===== config.mk =====
export PLATFORM = asap7
export DESIGN_NAME = reg_feed_fifo
export DESIGN_NICKNAME = d
export VERILOG_FILES = /design/src/rtl/reg_feed_fifo.sv
export SDC_FILE = /design/constraint.sdc
export NUM_CORES = 1
export LEC_CHECK = 0
export ABC_AREA = 1
export BUFFER_PORTS_ARGS = -buffer_cell BUFx4_ASAP7_75t_R
export CAP_MARGIN = 20
export CORE_UTILIZATION = 40
export CORNER = BC
export CTS_CLUSTER_SIZE = 8
export DETAILED_ROUTE_END_ITERATION = 8
export GPL_ROUTABILITY_DRIVEN = 0
export PLACE_DENSITY = 0.7
export SETUP_SLACK_MARGIN = 15.0
export SKIP_LAST_GASP = 1
export SLEW_MARGIN = 10
export SYNTH_ARGS = -nofsm -noshare
export SYNTH_HDL_FRONTEND = slang
export SYNTH_SLANG_ARGS = --single-unit

===== constraint.sdc =====
# times in ps, capacitances in fF
create_clock -name clk -period 489 [get_ports clk]
set_input_delay 24.45 -clock clk [delete_from_list [all_inputs] [get_ports clk]]
set_output_delay 24.45 -clock clk [all_outputs]
set_load 3 [all_outputs]

===== src/rtl/reg_feed_fifo.sv =====
// Purpose: small FIFO feeding a data register's data_in; holds the last popped word on rd_data.
// Latency: 1 cycle from an accepted rd_en to rd_data/rd_valid; no fall-through when empty.
// Backpressure: full/empty are decoded from count; dropped writes/rejected reads set sticky flags.
module reg_feed_fifo #(
    parameter int WIDTH  = 8,
    parameter int DEPTH  = 4,
    parameter int ADDR_W = 2
) (
    input  logic              clk,
    input  logic              rst,
    input  logic              wr_en,
    input  logic [WIDTH-1:0]  wr_data,
    output logic              full,
    input  logic              rd_en,
    output logic [WIDTH-1:0]  rd_data,
    output logic              rd_valid,
    output logic              empty,
    output logic [ADDR_W:0]   count,
    output logic              overflow,
    output logic              underflow
);

    localparam logic [ADDR_W:0] FULL_CNT = (ADDR_W+1)'(DEPTH);

    logic [WIDTH-1:0]  mem [DEPTH];
    logic [ADDR_W-1:0] wr_ptr;
    logic [ADDR_W-1:0] rd_ptr;
    logic              rd_accept;
    logic              wr_accept;

    assign full      = (count == FULL_CNT);
    assign empty     = (count == '0);
    assign rd_accept = rd_en && !empty;
    // A pop on the same edge frees a slot, so a full FIFO can still take a write.
    assign wr_accept = wr_en && (!full || rd_accept);

    always_ff @(posedge clk) begin
        if (!rst && wr_accept) begin
            mem[wr_ptr] <= wr_data;
        end
    end

    always_ff @(posedge clk) begin
        if (rst) begin
            wr_ptr    <= '0;
            rd_ptr    <= '0;
            count     <= '0;
            rd_data   <= '0;
            rd_valid  <= 1'b0;
            overflow  <= 1'b0;
            underflow <= 1'b0;
        end else begin
            rd_valid <= rd_accept;
            if (wr_accept) begin
                wr_ptr <= wr_ptr + 1'b1;
            end
            if (rd_accept) begin
                rd_data <= mem[rd_ptr];
                rd_ptr  <= rd_ptr + 1'b1;
            end
            case ({wr_accept, rd_accept})
                2'b10:   count <= count + 1'b1;
                2'b01:   count <= count - 1'b1;
                default: count <= count;
            endcase
            if (wr_en && !wr_accept) begin
                overflow <= 1'b1;
            end
            if (rd_en && !rd_accept) begin
                underflow <= 1'b1;
            end
        end
    end

endmodule

===== asap7_excerpts/config.mk =====
# Excerpt of asap7/config.mk
# A value set with ?= is a default, which the design's own settings replace.
export DONT_USE_CELLS          = *x1p*_ASAP7* *xp*_ASAP7*
export DONT_USE_CELLS          += SDF* ICG*
export PLACE_DENSITY ?= 0.60
export MIN_ROUTING_LAYER       ?= M2
export MIN_CLK_ROUTING_LAYER   ?= M4
export MAX_ROUTING_LAYER       ?= M7

===== asap7_excerpts/tech.lef =====
# Excerpt of asap7/lef/asap7_tech_1x_201209.lef
LAYER M1
  TYPE ROUTING ;
  DIRECTION VERTICAL ;
  PITCH 0.036 ;
  WIDTH 0.018 ;
END M1
LAYER M2
  TYPE ROUTING ;
  DIRECTION HORIZONTAL ;
  WIDTH 0.018 ;
  PITCH 0.045 0.036 ;
END M2
LAYER M3
  TYPE ROUTING ;
  DIRECTION VERTICAL ;
  PITCH 0.036 ;
  WIDTH 0.018 ;
END M3
LAYER M4
  TYPE ROUTING ;
  DIRECTION HORIZONTAL ;
  PITCH 0.048 ;
  WIDTH 0.024 ;
END M4
LAYER M5
  TYPE ROUTING ;
  DIRECTION VERTICAL ;
  PITCH 0.048 ;
  WIDTH 0.024 ;
END M5
LAYER M6
  TYPE ROUTING ;
  DIRECTION HORIZONTAL ;
  PITCH 0.064 ;
  WIDTH 0.032 ;
END M6
LAYER M7
  TYPE ROUTING ;
  DIRECTION VERTICAL ;
  PITCH 0.064 ;
  WIDTH 0.032 ;
  TYPE ROUTING ;
  DIRECTION VERTICAL ;
END M7
# Excerpt of asap7/lef/asap7sc7p5t_28_R_1x_220121a.lef
SITE asap7sc7p5t
  CLASS CORE ;
  SIZE 0.054 BY 0.270 ;
END asap7sc7p5t

===== asap7_excerpts/setRC.tcl =====
# Excerpt of asap7/setRC.tcl
# kohm/um and fF/um, for estimates until the routed wires are extracted.
set_layer_rc -layer M2 -resistance 4.62311E-02 -capacitance 1.84542E-01
set_layer_rc -layer M3 -resistance 3.63251E-02 -capacitance 1.53955E-01
set_layer_rc -layer M4 -resistance 2.03083E-02 -capacitance 1.89434E-01
set_layer_rc -layer M5 -resistance 1.93005E-02 -capacitance 1.71593E-01
set_layer_rc -layer M6 -resistance 1.18619E-02 -capacitance 1.76146E-01
set_layer_rc -layer M7 -resistance 1.25311E-02 -capacitance 1.47030E-01
set_wire_rc -signal -resistance 3.23151E-02 -capacitance 1.73323E-01
set_wire_rc -clock -resistance 5.13971E-02 -capacitance 1.44549E-01

===== asap7_excerpts/cells.lib =====
/* Parts of the Liberty data used for synthesis and timing (excerpt, values as in the source). It
   holds, for a selection of cell families, the type with the most instances after synthesis of the
   first run. It also covers part of the worst setup path after layout of the first run. Some of
   that path's arcs have their delay table, in full. Units and nominal conditions, the same in each
   file, are given once. Other cells, attributes and tables are omitted. */
/* asap7/lib/NLDM/asap7sc7p5t_AO_RVT_FF_nldm_211120.lib.gz */
library (asap7sc7p5t_AO_RVT_FF_nldm_211120) {
  delay_model : table_lookup;
  capacitive_load_unit (1,ff);
  leakage_power_unit : "1pW";
  time_unit : "1ps";
  voltage_unit : "1V";
  nom_temperature : 0;
  nom_voltage : 0.77;
  operating_conditions (PVT_0P77V_0C) {
    process : 1;
    temperature : 0;
    voltage : 0.77;
  }
  cell (AO21x1_ASAP7_75t_R) {
    area : 0.08748;
    leakage_power () {
      value : 82.0151;
    }
    pin (Y) {
      direction : output;
      function : "(A1 * A2) + (B)";
    }
    pin (A1) {
      direction : input;
      capacitance : 0.620008;
    }
    pin (A2) {
      direction : input;
      capacitance : 0.634173;
    }
    pin (B) {
      direction : input;
      capacitance : 0.634463;
    }
  }
}
/* asap7/lib/NLDM/asap7sc7p5t_INVBUF_RVT_FF_nldm_220122.lib.gz */
library (asap7sc7p5t_INVBUF_RVT_FF_nldm_211120) {
  cell (INVx1_ASAP7_75t_R) {
    area : 0.04374;
    leakage_power () {
      value : 32.6162;
    }
    pin (Y) {
      direction : output;
      function : "!A";
    }
    pin (A) {
      direction : input;
      capacitance : 0.683716;
    }
  }
}
/* asap7/lib/NLDM/asap7sc7p5t_OA_RVT_FF_nldm_211120.lib.gz */
library (asap7sc7p5t_OA_RVT_FF_nldm_211120) {
  cell (OA21x2_ASAP7_75t_R) {
    area : 0.10206;
    leakage_power () {
      value : 118.393;
    }
    pin (Y) {
      direction : output;
      function : "(A1 * B) + (A2 * B)";
    }
    pin (A1) {
      direction : input;
      capacitance : 0.618357;
    }
    pin (A2) {
      direction : input;
      capacitance : 0.64849;
    }
    pin (B) {
      direction : input;
      capacitance : 0.636321;
    }
  }
}
/* asap7/lib/NLDM/asap7sc7p5t_SIMPLE_RVT_FF_nldm_211120.lib.gz */
library (asap7sc7p5t_SIMPLE_RVT_FF_nldm_250407) {
  lu_table_template (delay_template_7x7) {
    variable_1 : input_net_transition;
    variable_2 : total_output_net_capacitance;
  }
  cell (AND2x2_ASAP7_75t_R) {
    area : 0.08748;
    pin (Y) {
      direction : output;
      function : "(A * B)";
      timing () {
        related_pin : "A";
        timing_sense : positive_unate;
        timing_type : combinational;
        cell_fall (delay_template_7x7) {
          index_1 ("5, 10, 20, 40, 80, 160, 320");
          index_2 ("1.44, 2.88, 5.76, 11.52, 23.04, 46.08, 92.16");
          values ( \
            "14.7889, 17.0451, 20.8803, 27.86, 41.3652, 68.1907, 121.715", \
            "16.4898, 18.7461, 22.5859, 29.5735, 43.0813, 69.8785, 123.438", \
            "19.8157, 22.0731, 25.917, 32.9184, 46.4411, 73.2667, 126.787", \
            "25.0816, 27.4386, 31.3662, 38.4146, 51.9648, 78.7589, 132.277", \
            "32.54, 35.0937, 39.1746, 46.3279, 59.9448, 86.7175, 140.217", \
            "43.3031, 46.1448, 50.5439, 57.8752, 71.442, 98.2539, 151.8", \
            "59.4116, 62.6412, 67.507, 75.2738, 89.032, 115.719, 169.205" \
          );
        }
      }
    }
    pin (A) {
      direction : input;
      capacitance : 0.565527;
    }
    pin (B) {
      direction : input;
      capacitance : 0.577011;
    }
  }
  cell (NAND2x1_ASAP7_75t_R) {
    area : 0.08748;
    cell_leakage_power : 73.0228;
    leakage_power () {
      value : 73.0228;
    }
    pin (Y) {
      direction : output;
      function : "(!A) + (!B)";
      timing () {
        related_pin : "B";
        timing_sense : negative_unate;
        timing_type : combinational;
        cell_fall (delay_template_7x7) {
          index_1 ("5, 10, 20, 40, 80, 160, 320");
          index_2 ("0.72, 1.44, 2.88, 5.76, 11.52, 23.04, 46.08");
          values ( \
            "5.07962, 6.60964, 9.56679, 15.401, 26.994, 50.1675, 96.4414", \
            "6.2146, 8.04685, 11.0664, 16.9149, 28.5445, 51.6913, 98.0291", \
            "7.52647, 9.95867, 13.8238, 19.9753, 31.6101, 54.7895, 101.113", \
            "9.01385, 12.2779, 17.3905, 25.3686, 37.7962, 60.9974, 107.375", \
            "10.4924, 14.7092, 21.5665, 32.2384, 48.427, 73.4517, 119.847", \
            "11.2839, 16.9624, 26.0131, 40.2937, 61.8858, 94.5008, 144.766", \
            "10.0819, 17.6799, 29.8127, 48.5209, 77.6413, 121.129, 186.739" \
          );
        }
      }
    }
    pin (A) {
      direction : input;
      capacitance : 1.07898;
    }
    pin (B) {
      direction : input;
      capacitance : 1.08055;
    }
  }
}
/* asap7/lib/NLDM/asap7sc7p5t_SEQ_RVT_FF_nldm_220123.lib */
library (asap7sc7p5t_SEQ_RVT_FF_nldm_220123) {
  cell (DFFHQNx1_ASAP7_75t_R) {
    area : 0.2916;
    leakage_power () {
      value : 150.698;
    }
    pin (QN) {
      direction : output;
      function : "IQN";
    }
    pin (CLK) {
      direction : input;
      capacitance : 0.52201;
    }
    pin (D) {
      direction : input;
      capacitance : 0.62135;
    }
    ff (IQN,IQNN) {
      clocked_on : "CLK";
      next_state : "!D";
    }
  }
}

---- The excerpt's cells in the synthesized netlist of the first run ----
instances and area
  cell type                      count  area (sq um)
  INVx1                          56     2.449
  DFFHQNx1                       50     14.580
  AO21x1                         47     4.112
  OA21x2                         23     2.347
  NAND2x1                        19     1.662
  AND2x2                         10     0.875
  types not in the excerpt (15)  78     8.981
  all cells                      283    35.007

---- Slew, load and delay along the final worst setup path of the first run ----
Extracted parasitics: loads include the wires, and delays are computed at the effective capacitance, not at the whole load.
start of the path
  path kind ............................... reg2reg
  launch clock arrival .................... 41.2 ps
arc by arc
  cell type  pins       edge in and out  wire delay to the input (ps)  input transition (ps)  load (fF)  cell delay (ps)  arrival at the output (ps)
  DFFHQNx1   CLK to QN  rise to rise     0.0                           31.9                   5.50       56.9             98.1
  INVx1      A to Y     rise to fall     0.3                           41.7                   3.09       19.4             117.8
  OAI21x1    A1 to Y    fall to rise     0.2                           24.9                   11.99      41.2             159.2
  INVx1      A to Y     rise to fall     3.1                           79.1                   8.35       42.8             205.2
  XOR2x2     B to Y     fall to rise     0.7                           59.8                   3.60       39.6             245.4
  NAND2x1    B to Y     rise to fall     0.2                           16.3                   1.79       10.1             255.7
  AND2x2     A to Y     fall to fall     0.1                           13.3                   1.13       17.1             272.9
  NOR2x1     A to Y     fall to rise     0.1                           7.4                    0.72       7.5              280.5
at the end point
  arrival time ............................ 280.5 ps
  data required time ...................... 524.6 ps
  slack ................................... 244.1 ps

==> impl.org, run 1 <==
** Run status
- Status :: finished, final reports clean

** Setup path
- In this design, the stage delay of the slowest critical-path cell is 57 ps.
- R2r endpoint :: count[2]
- Category of the worst setup path capture point :: register
- Register-to-register path setup slack :: 244 ps
- Worst setup path category :: register to register
- Critical Path Start Type :: register
- In this run the worst path has a maximum fanout of 14.
- Worst path required time :: 525 ps
- The largest individual stage delay along the critical path comes from the cell DFFHQNx1.
- Register-to-Register Path Depth :: 7
- Cells traversed along the worst timing path :: INVx1, OAI21x1, INVx1, XOR2x2, NAND2x1, AND2x2, NOR2x1
- Among cell families on the critical path, the largest total delay comes from buffers and inverters.
- Data arrives at the worst endpoint at 281 ps.
- Origin of the critical flop-to-flop path :: count[2]
- The critical path contains buffers and inverters numbering 2 combined.
- Most prevalent standard cell on the critical path :: INVx1

** Logic synthesis
- Mean Syn Cell Area :: 0.124 um^2
- Synthesis produced 283 cells.
- The biggest area contributor in the post-synthesis netlist is DFFHQNx1.
- Post-synth top area share :: 41.6%
- Sequential share of the synthesized area :: 41.6%
- For this run, the leading register cell type out of synthesis is DFFHQNx1.
- Number of warnings printed during yosys synthesis :: 1
- After synthesis, the most frequently instantiated cells are 56 x INVx1, 50 x DFFHQNx1, 47 x AO21x1.
- Counting every net in the synthesized netlist gives 295.
- Flip-flop and latch count after synthesis :: 50
- Sorting the synthesized cells by area gives the leading types as DFFHQNx1 42%, AOI21x1 12%, AO21x1 12%.
- Counting flops with an async set or reset pin after synthesis yields a share of 0%.
- The netlist uses 21 different library cells.
- Cell Area, Synth :: 35.0 um^2
- In the post-synthesis netlist, the cell with the most instances is INVx1.

** CTS
- TritonCTS built the clock tree.
- Clk buf depth :: 2
- Number of sinks handled by clock tree synthesis :: 50
- Clock transition at path regs :: 32 ps
- Post-CTS repair changed the size of 0 cells.
- Counting the buffers created by CTS gives 5.
- The clock reaches the later pin of the worst-skew pair after 42 ps.
- Root buffer cell :: BUFx2
- In this run the number of H-tree levels came out at 2.

** Route
- Wire length per cell after detailed routing :: 1.45 um
- DRT iter0 DRCs :: 22
- Dividing the detail-routed via count by the number of cells gives 5.84.
- Vias :: 2231
- Residual DRC :: 0
- In the detailed route, the total length drawn on M3 is 260 um.
- M2 wire length :: 237 um
- The first TritonRoute pass finished after 3 iterations.
- Wire segments on M4 add up to 45 um in the final route.
- The final layout contains routed wiring with a total length of 553 um.
- Count of nets left with antenna violations after detail routing :: 0

** Finish
- Number of fill cells :: 452
- After the last flow step, the layout net total stands at 325.
- Final cell utilization of the core :: 46.5%
- 0 antenna diodes ended up in the layout.
- The area growth from synthesis to layout is 13.3%.
- Fraction of final layout cells with drive strength greater than 1 :: 27.7%

** STA
- Setup violations remaining at the end of the flow were counted as 0.
- After layout, the minimum clock period comes to 245 ps.
- Transition time of the tightest slew-check pin :: 147 ps
- Slew margin rel. :: 54.2%
- Maximum clock frequency :: 4080 MHz
- The clock arrives with 4.39 ps of skew.
- The count of pins over their slew limit came to 0.
- Setup repair after global routing left no endpoint under its margin.
- The final-report hold violation count is 0.
- Across all hold checks on the routed design, the worst slack comes to 2.48 ps.
- For the final routed database, the setup TNS stands at 0 ps.
- The worst path uses 50.1% of the clock period.

** Floorplan
- The floorplan step defined a die boundary enclosing 129 um^2.
- Rows :: 34
- Initial cell density of the core :: 41.1%
- Core box area :: 85.3 um^2
- Die height :: 11.4 um
- Die outline width :: 11.4 um
- Pin placement for this block handled 28 I/O pins.

** Global routing
- GR Util All Layers :: 5.59%
- GRT overflow :: 0
- Largest net degree at the start of global routing :: 19
- The first global-routing pass estimated 922 um of wire.
- The via count of the first global-routing pass is 2092.

** Power
- Lkg Pwr :: 22.3 nW
- Worst vdd rail ir drop :: 3000 uV
- For this design the ratio of total power to cell area is 12500 nW/um^2.
- Post-layout total power :: 0.000497 W

** Hold path
- Hold endpoint :: mem[3][1]
- Startpoint of the worst hold path :: wr_data[1]
- Number of instances on the worst hold path :: 2
- Class of the tightest hold or removal check :: input pin to register

** Place
- Count of port buffers added during placement :: 27
- HPWL after detailed placement :: 398 um

** Job
- Max-cap violation count :: 0
[sequential cells by signal (all words and copies together) (netlist names)]
name       count
overflow       1
rd_ptr         2
wr_ptr         2
mem           32
underflow      1
rd_valid       1
rd_data        8
count          3
[cell type report]
class | instances | area [um^2] | area share [%]
well taps | 68 | 1.98 | 5.00
inverters | 57 | 2.64 | 6.65
clock buffers | 8 | 0.787 | 1.98
flip-flops and latches | 50 | 14.6 | 36.8
multi-input cells | 164 | 16.3 | 41.2
repair buffers | 35 | 3.34 | 8.42
[worst max path at each step]
stage	depth (start not counted)	start	end
after floorplan	8	count[1]	mem[1][7]
after global placement	7	count[2]	count[2]
after detailed placement	7	count[2]	count[2]
after CTS	7	count[2]	count[2]
after global routing	7	count[2]	count[2]
final	7	count[2]	count[2]
[placed cells by master, fill, tap and decap left out]
master	count
DFFHQNx1	50
OR4x1	1
AND2x4	3
NOR2x1	9
INVx11	1
OAI21x1	4
AND3x1	5
NAND2x2	3
BUFx4f	1
BUFx4	27
XOR2x2	1
AO21x1	47
AOI21x1	36
NOR2x2	1
AND2x2	10
OR2x2	2
NAND2x1	19
BUFx2	14
INVx1	56
BUFx12	1
OA21x2	23
[per-layer routing]
layer  global-route usage [%]  vias to the layer above  part of all wire, %
M6                          0                        0                    0
M2                       12.7                     1185                   43
M3                       11.1                       76                   47
M7                          0                        -                    0
M1                          -                      956                    -
M4                       2.08                       14                  8.1
M5                       1.36                        0                  1.8
[worst reg2reg max path: stages, from the launching register on]
cell,delay [ps]
DFFHQNx1,57
INVx1,20
OAI21x1,41
INVx1,46
XOR2x2,40
NAND2x1,10
AND2x2,17
NOR2x1,8
[through the flow]
| stage | std cells | area (um^2) | worst slack (ps) |
|---|---|---|---|
| final | 382 | 39.7 | 244 |
| after global routing | 382 | 39.7 | 232 |
| after CTS | 375 | 39.2 | 245 |
| after detailed placement | 366 | 38.3 | 244 |
| after global placement | 366 | 38.3 | 247 |
| after floorplan | 283 | 35.0 | 292 |
[cell families (layout without fill, tap and decap cells)]
kind of cell              after synthesis  in the layout  synth area share (%)
xor gates and xnor gates                1              1                 0.458
buffers and inverters                  69            100                  11.7
AOI/OAI and AO/OA                     110            110                  31.8
and+or+nand+nor                        53             53                  14.5
DFF                                    50             50                  41.6
[where the power goes]
group          switching [W]  internal [W]  total [W]
clock network      0.0000480     0.0000354  0.0000834
logic              0.0000784     0.0000903   0.000169
registers          0.0000275      0.000217   0.000245
[repair_timing]
action                     in CTS  in global routing
hold endpoints to repair        1                 14
hold buffers                    1                  7
setup buffers                   0                  0
setup endpoints to repair       0                  0
Power figures use the tool's default switching activity.
==> run 2, diff against run 1 <==
Settings changed: ABC_AREA 1 to 0.
Clock period 489 ps to 245 ps, I/O delays scaled along.
==> impl.org, run 2 <==
** Logic synthesis
- Mean Syn Cell Area :: 0.123 um^2 (-0.54%)
- The combined area of all synthesized cells came to 36.2 um^2 (+3.3%).
- The most common cell in the synthesized netlist is INVx1.
- Number of warnings printed during yosys synthesis :: 1 (unchanged)
- Cell type with the highest aggregate area in the netlist :: DFFHQNx1
- Most numerous cell types in the synthesized netlist :: 52 x INVx1, 50 x DFFHQNx1, 28 x NAND2x1
- In the synthesized netlist the dominant register cell turns out to be DFFHQNx1.
- The async set-or-reset flop fraction in the synthesized netlist is 0% (unchanged).
- The gate count of the mapped netlist was 294 (+3.9%).
- The area share of the largest cell type after synthesis is 40.3% (-1.3 points).
- Flip-flop and latch count after synthesis :: 50 (unchanged)
- The count of unique library cells instantiated by Yosys was 25 (+19%).
- Nets in the synthesized netlist :: 306 (+3.7%)
- Top area cells in the synthesized netlist :: DFFHQNx1 40%, AND4x1 6.8%, NAND2x1 6.8%
- Sequential share of the synthesized area :: 40.3% (-1.3 points)

** Finish
- Register name with the most flops :: mem
- Most frequent cells in the layout :: 52 x INVx1, 50 x DFFHQNx1, 28 x NAND2x1, 27 x BUFx4, 24 x AND4x1
- Final cell utilization of the core :: 45.8% (-0.70 points)
- Top Registers :: mem: 32 flops, rd_data: 8 flops, count: 3 flops
- Antenna cell count :: 0 (unchanged)
- Multi-input combinational cell area :: 16.9 um^2 (+3.1%)
- The area taken by flip-flops and latches was 14.6 um^2 (unchanged).
- Number of fill cells :: 468 (+3.5%)
- Area growth syn-to-layout :: 9.92%
- Number of flip-flops under the largest register name :: 32 (unchanged)
- Leaving out fill and tap cells, the most frequent cell in the layout is INVx1.
- Fraction of final layout cells with drive strength greater than 1 :: 38.9% (+11 points)
- Final net count :: 326 (+0.31%)

** Route
- The number of nets with antenna violations after detailed routing was 0 (unchanged).
- The count of unresolved DRC violations after routing came to 0 (unchanged).
- Total wire length after detailed routing :: 622 um (+12%)
- The detail-routed net length per standard cell is 1.63 um (+12%).
- The post-detailed-route via-to-cell ratio is 6.40 (+9.6%).
- WL M4 :: 42 um (-6.7%)
- The routed length on M3 is 288 um (+11%).
- M2 wire length :: 270 um (+14%)
- Vias :: 2446 (+9.6%)
- The detailed router's first-iteration violation count was 78 (+250%).
- The number of optimization iterations in the first detailed-route pass is 4 (+1).

** STA
- The final-report hold violation count came to 0 (unchanged).
- Final setup viols :: 0 (unchanged)
- Pins over their slew limit :: 0 (unchanged)
- The final worst hold slack came to 1.33 ps (-1.15 ps).
- The worst-case headroom to the max-slew limit is 76.4% (+22 points).
- Final worst-path cycle share :: 78.1% (+28 points)
- Setup repair after global routing left no endpoint under its margin.
- Setup_tns :: 0 ps (unchanged)
- The worst-margin pin slew was 75.4 ps (-71.1 ps).
- Maximum clock frequency :: 5220 MHz (+28%)
- Setup skew after layout :: 3.43 ps (-0.960 ps)
- The post-layout minimum cycle time came to 191 ps (-53.5 ps).

** Setup path
- The setup path with the least slack is of type register to register.
- STA classifies the critical path endpoint as a register.
- The worst setup path is launched from a register.
- Worst path required time :: 277 ps (-247 ps)
- CP max FO :: 14 (unchanged)
- WP data arrival :: 224 ps (-57 ps)
- Register-to-Register Path Depth :: 5 (-2)

** Floorplan
- The starting density of the core is 41.7% (+0.64 points).
- Die outline width :: 11.5 um (+1.4%)
- The placeable core region is 86.8 um^2 (+1.7%).
- Rows :: 34 (unchanged)
- Die area :: 132 um^2 (+2.7%)
- Die height :: 11.5 um (+1.4%)
- Boundary Pins :: 28 (unchanged)

** CTS
- The number of clock sinks came to 50 (unchanged).
- TritonCTS built the clock tree.
- Clk buf depth :: 2 (unchanged)
- Number of buffers added for setup after CTS :: 0 (unchanged)
- Clock transition at path regs :: 30 ps (-2 ps)
- Number of resized instances in the post-cts repair step :: 0 (unchanged)
- Max H-tree Level :: 2 (unchanged)
- The total CTS buffers came to 5 (unchanged).
- The clock insertion delay at the later pin of the skew report came to 40 ps (about the same).
- CTS placed an instance of BUFx2 at the clock tree root.

** Run status
- The flow ran to the end, and the final reports show no timing, DRC or antenna violations.

** Power
- The power per cell area was 20200 nW/um^2 (+61%).
- The maximum resistive drop on vdd is 4320 uV (+44%).
- Lkg Pwr :: 24.0 nW (+8.0%)

** Global routing
- The global-route wire length before repair was 1030 um (+11%).
- Largest net degree at the start of global routing :: 35 (+16)
- GR Util All Layers :: 5.76% (+0.17 points)
- The residual overflow from global routing came to 0 (unchanged).
- Via count of the first global-routing pass :: 2219 (+6.1%)

** Job
- Max-cap violation count :: 0 (unchanged)

** Place
- Count of port buffers added during placement :: 27 (unchanged)
- The detailed placement HPWL was 443 um (+11%).

** Hold path
- Class of the tightest hold or removal check :: input pin to register
- The number of cells on the worst hold path was 3 (+1).
[run 2: cell count changes after synthesis, moves of 10 or more]
cell     delta
AND3x2     +10
AND4x1     +24
AO21x1     -40
AO21x2     +20
AOI21x1    -35
OA211x2    +20
OR3x1      +13
[run 2: final timing paths]
| check | startpoint | to | slack (ps) |
|---|---|---|---|
| setup reg to reg | count[0] | mem[0][3] | 54 |
| hold reg to reg | mem[3][5] | mem[3][5] | 47 |
| setup / recovery | count[0] | mem[0][3] | 54 |
| hold / removal | wr_data[6] | mem[2][6] | 1 |
[run 2: where the power goes]
| part | internal [W] | switching, W | leakage, nW |
|---|---|---|---|
| registers | 0.000414 | 0.0000347 | 7.98 |
| clock network | 0.0000383 | 0.0000900 | 0.304 |
| logic | 0.000125 | 0.000101 | 15.8 |
[run 2: area by class of cell]
| cell class | count | area share [%] |
|---|---|---|
| Inverter | 52 | 5.72 |
| Tap cell | 68 | 4.99 |
| Clock buffer | 7 | 1.28 |
| Multi-Input combinational cell | 168 | 42.4 |
| Timing Repair Buffer | 37 | 8.95 |
| Sequential cell | 50 | 36.7 |
[run 2: layer usage]
layer  part of all wire [%]  track usage (%)
M2                       43             14.2
M3                       46             10.8
M4                      6.8             1.29
M5                      3.4             1.89
M6                        0                0
M7                        0                0
[run 2: cells by family (layout without fill, tap and decap cells)]
kind of cell	after synthesis	after routing	share of synthesized area, %
buffers and inverters	76	96	13.1
flip-flops	50	50	40.3
AO/OA/AOI/OAI	63	63	18.7
XOR/XNOR	3	3	1.33
AND/OR/NAND/NOR	102	102	26.6
[run 2: repair_timing]
item / CTS / global route
hold buffers: 3 / 2
hold endpoints to repair: 3 / 2
endpoints found under the setup margin: 0 / 0
[run 2: worst max-delay path, stage by stage, from the launching register on]
cell,delay (ps)
DFFHQNx1,58
NAND2x1,22
OA211x2,38
BUFx3,27
AND4x1,24
AO21x2,13
[run 2: metrics by stage]
| step | total power, W | cells | worst slack [ps] | instance area, um^2 |
|---|---|---|---|---|
| 2_1_floorplan | 0.000660 | 294 | 76.6 | 36.2 |
| 3_3_place_gp | 0.000683 | 370 | 57.3 | 38.9 |
| 3_5_place_dp | 0.000685 | 370 | 54.0 | 38.9 |
| 4_1_cts | 0.000804 | 380 | 54.1 | 39.6 |
| 5_1_grt | 0.000827 | 382 | 47.2 | 39.8 |
| 6_report | 0.000804 | 382 | 53.6 | 39.8 |
==> run 3, diff against run 2 <==
Clock period 245 ps to 185 ps, I/O delays scaled along.
==> impl.org, run 3 (same netlist as run 2, synthesis figures left out) <==
** Run status
- The run finished with clean final reports.

** Setup path
- Category of the worst setup path capture point :: register
- The data arrival time at the worst-slack endpoint came to 197 ps (-27 ps).
- The worst register-to-register path ends at rd_data[2].
- CP max FO :: 6 (-8)
- Origin of the critical flop-to-flop path :: count[2]
- Register-to-Register Path Depth :: 6 (+1)
- Critical Path Start Type :: register
- By startpoint and endpoint, the worst setup path is classified as register to register.
- The critical path required time came to 218 ps (-59 ps).
- Register-to-register path setup slack :: 21 ps (-32 ps)

** STA
- Setup skew after layout :: 4.37 ps (+0.939 ps)
- The post-layout minimum cycle time came to 164 ps (-27.9 ps).
- Final worst-path cycle share :: 88.4% (+10 points)
- Setup repair after global routing left no endpoint under its margin.
- Maximum clock frequency :: 6110 MHz (+17%)
- The total of endpoints with negative setup slack in the final report came to 0 (unchanged).
- Pins over their slew limit :: 0 (unchanged)
- The total negative slack is 0 ps (unchanged).
- Worst Slack Setup Final :: 21.4 ps (-32.1 ps)
- The final-report hold violation count came to 0 (unchanged).
- Slew margin rel. :: 82.1% (+5.6 points)
- The worst-margin pin slew came to 57.4 ps (-18.0 ps).

** Power
- Worst vdd rail ir drop :: 5570 uV (+29%)
- Power density of the placed cells :: 26900 nW/um^2 (+33%)
- The leakage power came to 26.3 nW (+9.5%).

** Global routing
- The global routing stage identified its most utilized layer as M2.
- M3 GRT Util :: 11.3% (+0.50 points)
- The M2 usage in global routing was 13.4% (-0.82 points).
- Largest net degree at the start of global routing :: 35 (unchanged)
- The via count of the first global-routing pass came to 2314 (+4.3%).
- The global-route wire length before repair came to 1030 um (about the same).
- The residual overflow from global routing is 0 (unchanged).
- The overall global routing resource usage is 5.79% (+0.028 points).
- M4 Use GR :: 1.32% (+0.030 points)

** Hold path
- The worst hold path terminates at wr_ptr[0].
- The number of cells on the worst hold path came to 4 (+1).
- Startpoint of the worst hold path :: rst
- The tightest min-delay check is of the input pin to register type.

** Route
- M3 routed WL :: 294 um (+2.1%)
- Residual DRC :: 0 (unchanged)
- Length of the first detailed-routing pass in iterations :: 3 (-1)
- The detail-routed net length per standard cell came to 1.53 um (-6.0%).
- The detailed router's first-iteration violation count was 79 (+1.3%).
- Vias :: 2553 (+4.4%)
- The M2 wire length came to 262 um (-3.0%).
- Total wire length after detailed routing :: 614 um (-1.3%)
- The post-detailed-route via-to-cell ratio was 6.37 (-0.57%).
- Count of nets left with antenna violations after detail routing :: 0 (unchanged)
- The length of routed M4 wiring was 35 um (-17%).

** CTS
- The clock insertion delay at the later pin of the skew report is 42 ps (about the same).
- The count of H-tree levels built during CTS is 2 (unchanged).
- The cell sitting at the root of the clock tree is a BUFx2.
- The clock slew at the register clock pins of the worst setup and hold paths came to 30 ps (about the same).
- TritonCTS built the clock tree.
- The total CTS buffers is 5 (unchanged).
- Number of sinks handled by clock tree synthesis :: 50 (unchanged)
- Clk buf depth :: 2 (unchanged)
- Number of resized instances in the post-cts repair step :: 0 (unchanged)

** Finish
- The antenna diode instance count came to 0 (unchanged).
- Leaving out fill and tap cells, the most frequent cell in the layout is INVx1.
- Final net count :: 344 (+5.5%)
- Number of flip-flops under the largest register name :: 32 (unchanged)
- Relative to the synthesized area, the layout overhead comes to 15.1%.
- Fraction of final layout cells with drive strength greater than 1 :: 42.3% (+3.5 points)
- mem holds more flip-flops than any other register.
- In the layout the commonest cells are 52 x INVx1, 50 x DFFHQNx1, 28 x NAND2x1, 27 x BUFx4, 24 x AND4x1.
- In the final layout, the registers with the most flip-flops are mem: 32 flops, rd_data: 8 flops, count: 3 flops.

** Floorplan
- Rows :: 34 (unchanged)
- The starting density of the core came to 41.7% (unchanged).
- The I/O pin count was 28 (unchanged).
- The area enclosed by the die boundary came to 132 um^2 (unchanged).
- Die height :: 11.5 um (unchanged)
- Core box area :: 86.8 um^2 (unchanged)
- The die extent in x is 11.5 um (unchanged).

** Place
- Worst slack, placed :: 23.3 ps (-30.8 ps)
- Count of port buffers added during placement :: 27 (unchanged)
- The detailed placement HPWL is 450 um (+1.6%).

** Job
- Max-cap violation count :: 0 (unchanged)
## run 3: cell types whose count changed in the layout (fill, tap and decap cells not counted), sizes merged
| cell | before | now |
|---|---|---|
| BUF | 44 | 63 |
## run 3: worst max-delay path, stage by stage, from the launching register on
cell	delay, ps
DFFHQNx1	46
BUFx3	17
AND3x2	23
OR2x2	18
BUFx3	19
OR3x1	13
AND3x2	19
## run 3: what timing repair did
item                       in CTS  in global routing
hold buffers                   11                  0
pin swaps                       0                  0
setup endpoints to repair       1                  1
hold endpoints to repair       27                  0
setup buffers                   1                  2
## run 3: layout make-up
cell class / count / area, um^2
Tap cell: 68 / 1.98
Clock buffer: 8 / 0.787
Multi-Input combinational cell: 168 / 16.9
Sequential cell: 50 / 14.6
Timing Repair Buffer: 55 / 5.16
Fill cell: 453 / 45.1
Inverter: 52 / 2.27
## run 3: stage by stage
stage / power, W / util (%) / instances / instance area [um^2] / hold slack [ps]
final: 0.00112 / 48.0 / 401 / 41.6 / 2.28
after global routing: 0.00116 / 48.0 / 401 / 41.6 / 1.62
after CTS: 0.00113 / 47.8 / 399 / 41.5 / 0.751
after detailed placement: 0.000912 / 45.9 / 379 / 39.8 / 26.5
after global placement: 0.000910 / 45.9 / 379 / 39.8 / 26.3
after floorplan: 0.000874 / - / 294 / 36.2 / 5.60
## run 3: power by group
part	internal, W	switching, W	leakage (nW)
Sequential	0.000549	0.0000432	7.98
Combinational	0.000173	0.000137	17.8
Clock	0.0000934	0.000126	0.576
## run 3: worst max-delay path by stage
stage,slack [ps],from,depth (start not counted),endpoint
after floorplan,17,count[0],8,rd_data[0]
after CTS,19,count[2],4,full
after global placement,23,count[1],4,mem[0][7]
final,21,count[2],6,rd_data[2]
after detailed placement,23,count[1],4,mem[0][2]
after global routing,17,count[2],6,rd_data[7]
## run 3: routing by layer
metal | share of wire [%] | vias up
M6 | 0 | 0
M1 | - | 1063
M5 | 3.4 | 0
M3 | 48 | 108
M7 | 0 | -
M2 | 43 | 1363
M4 | 5.7 | 19
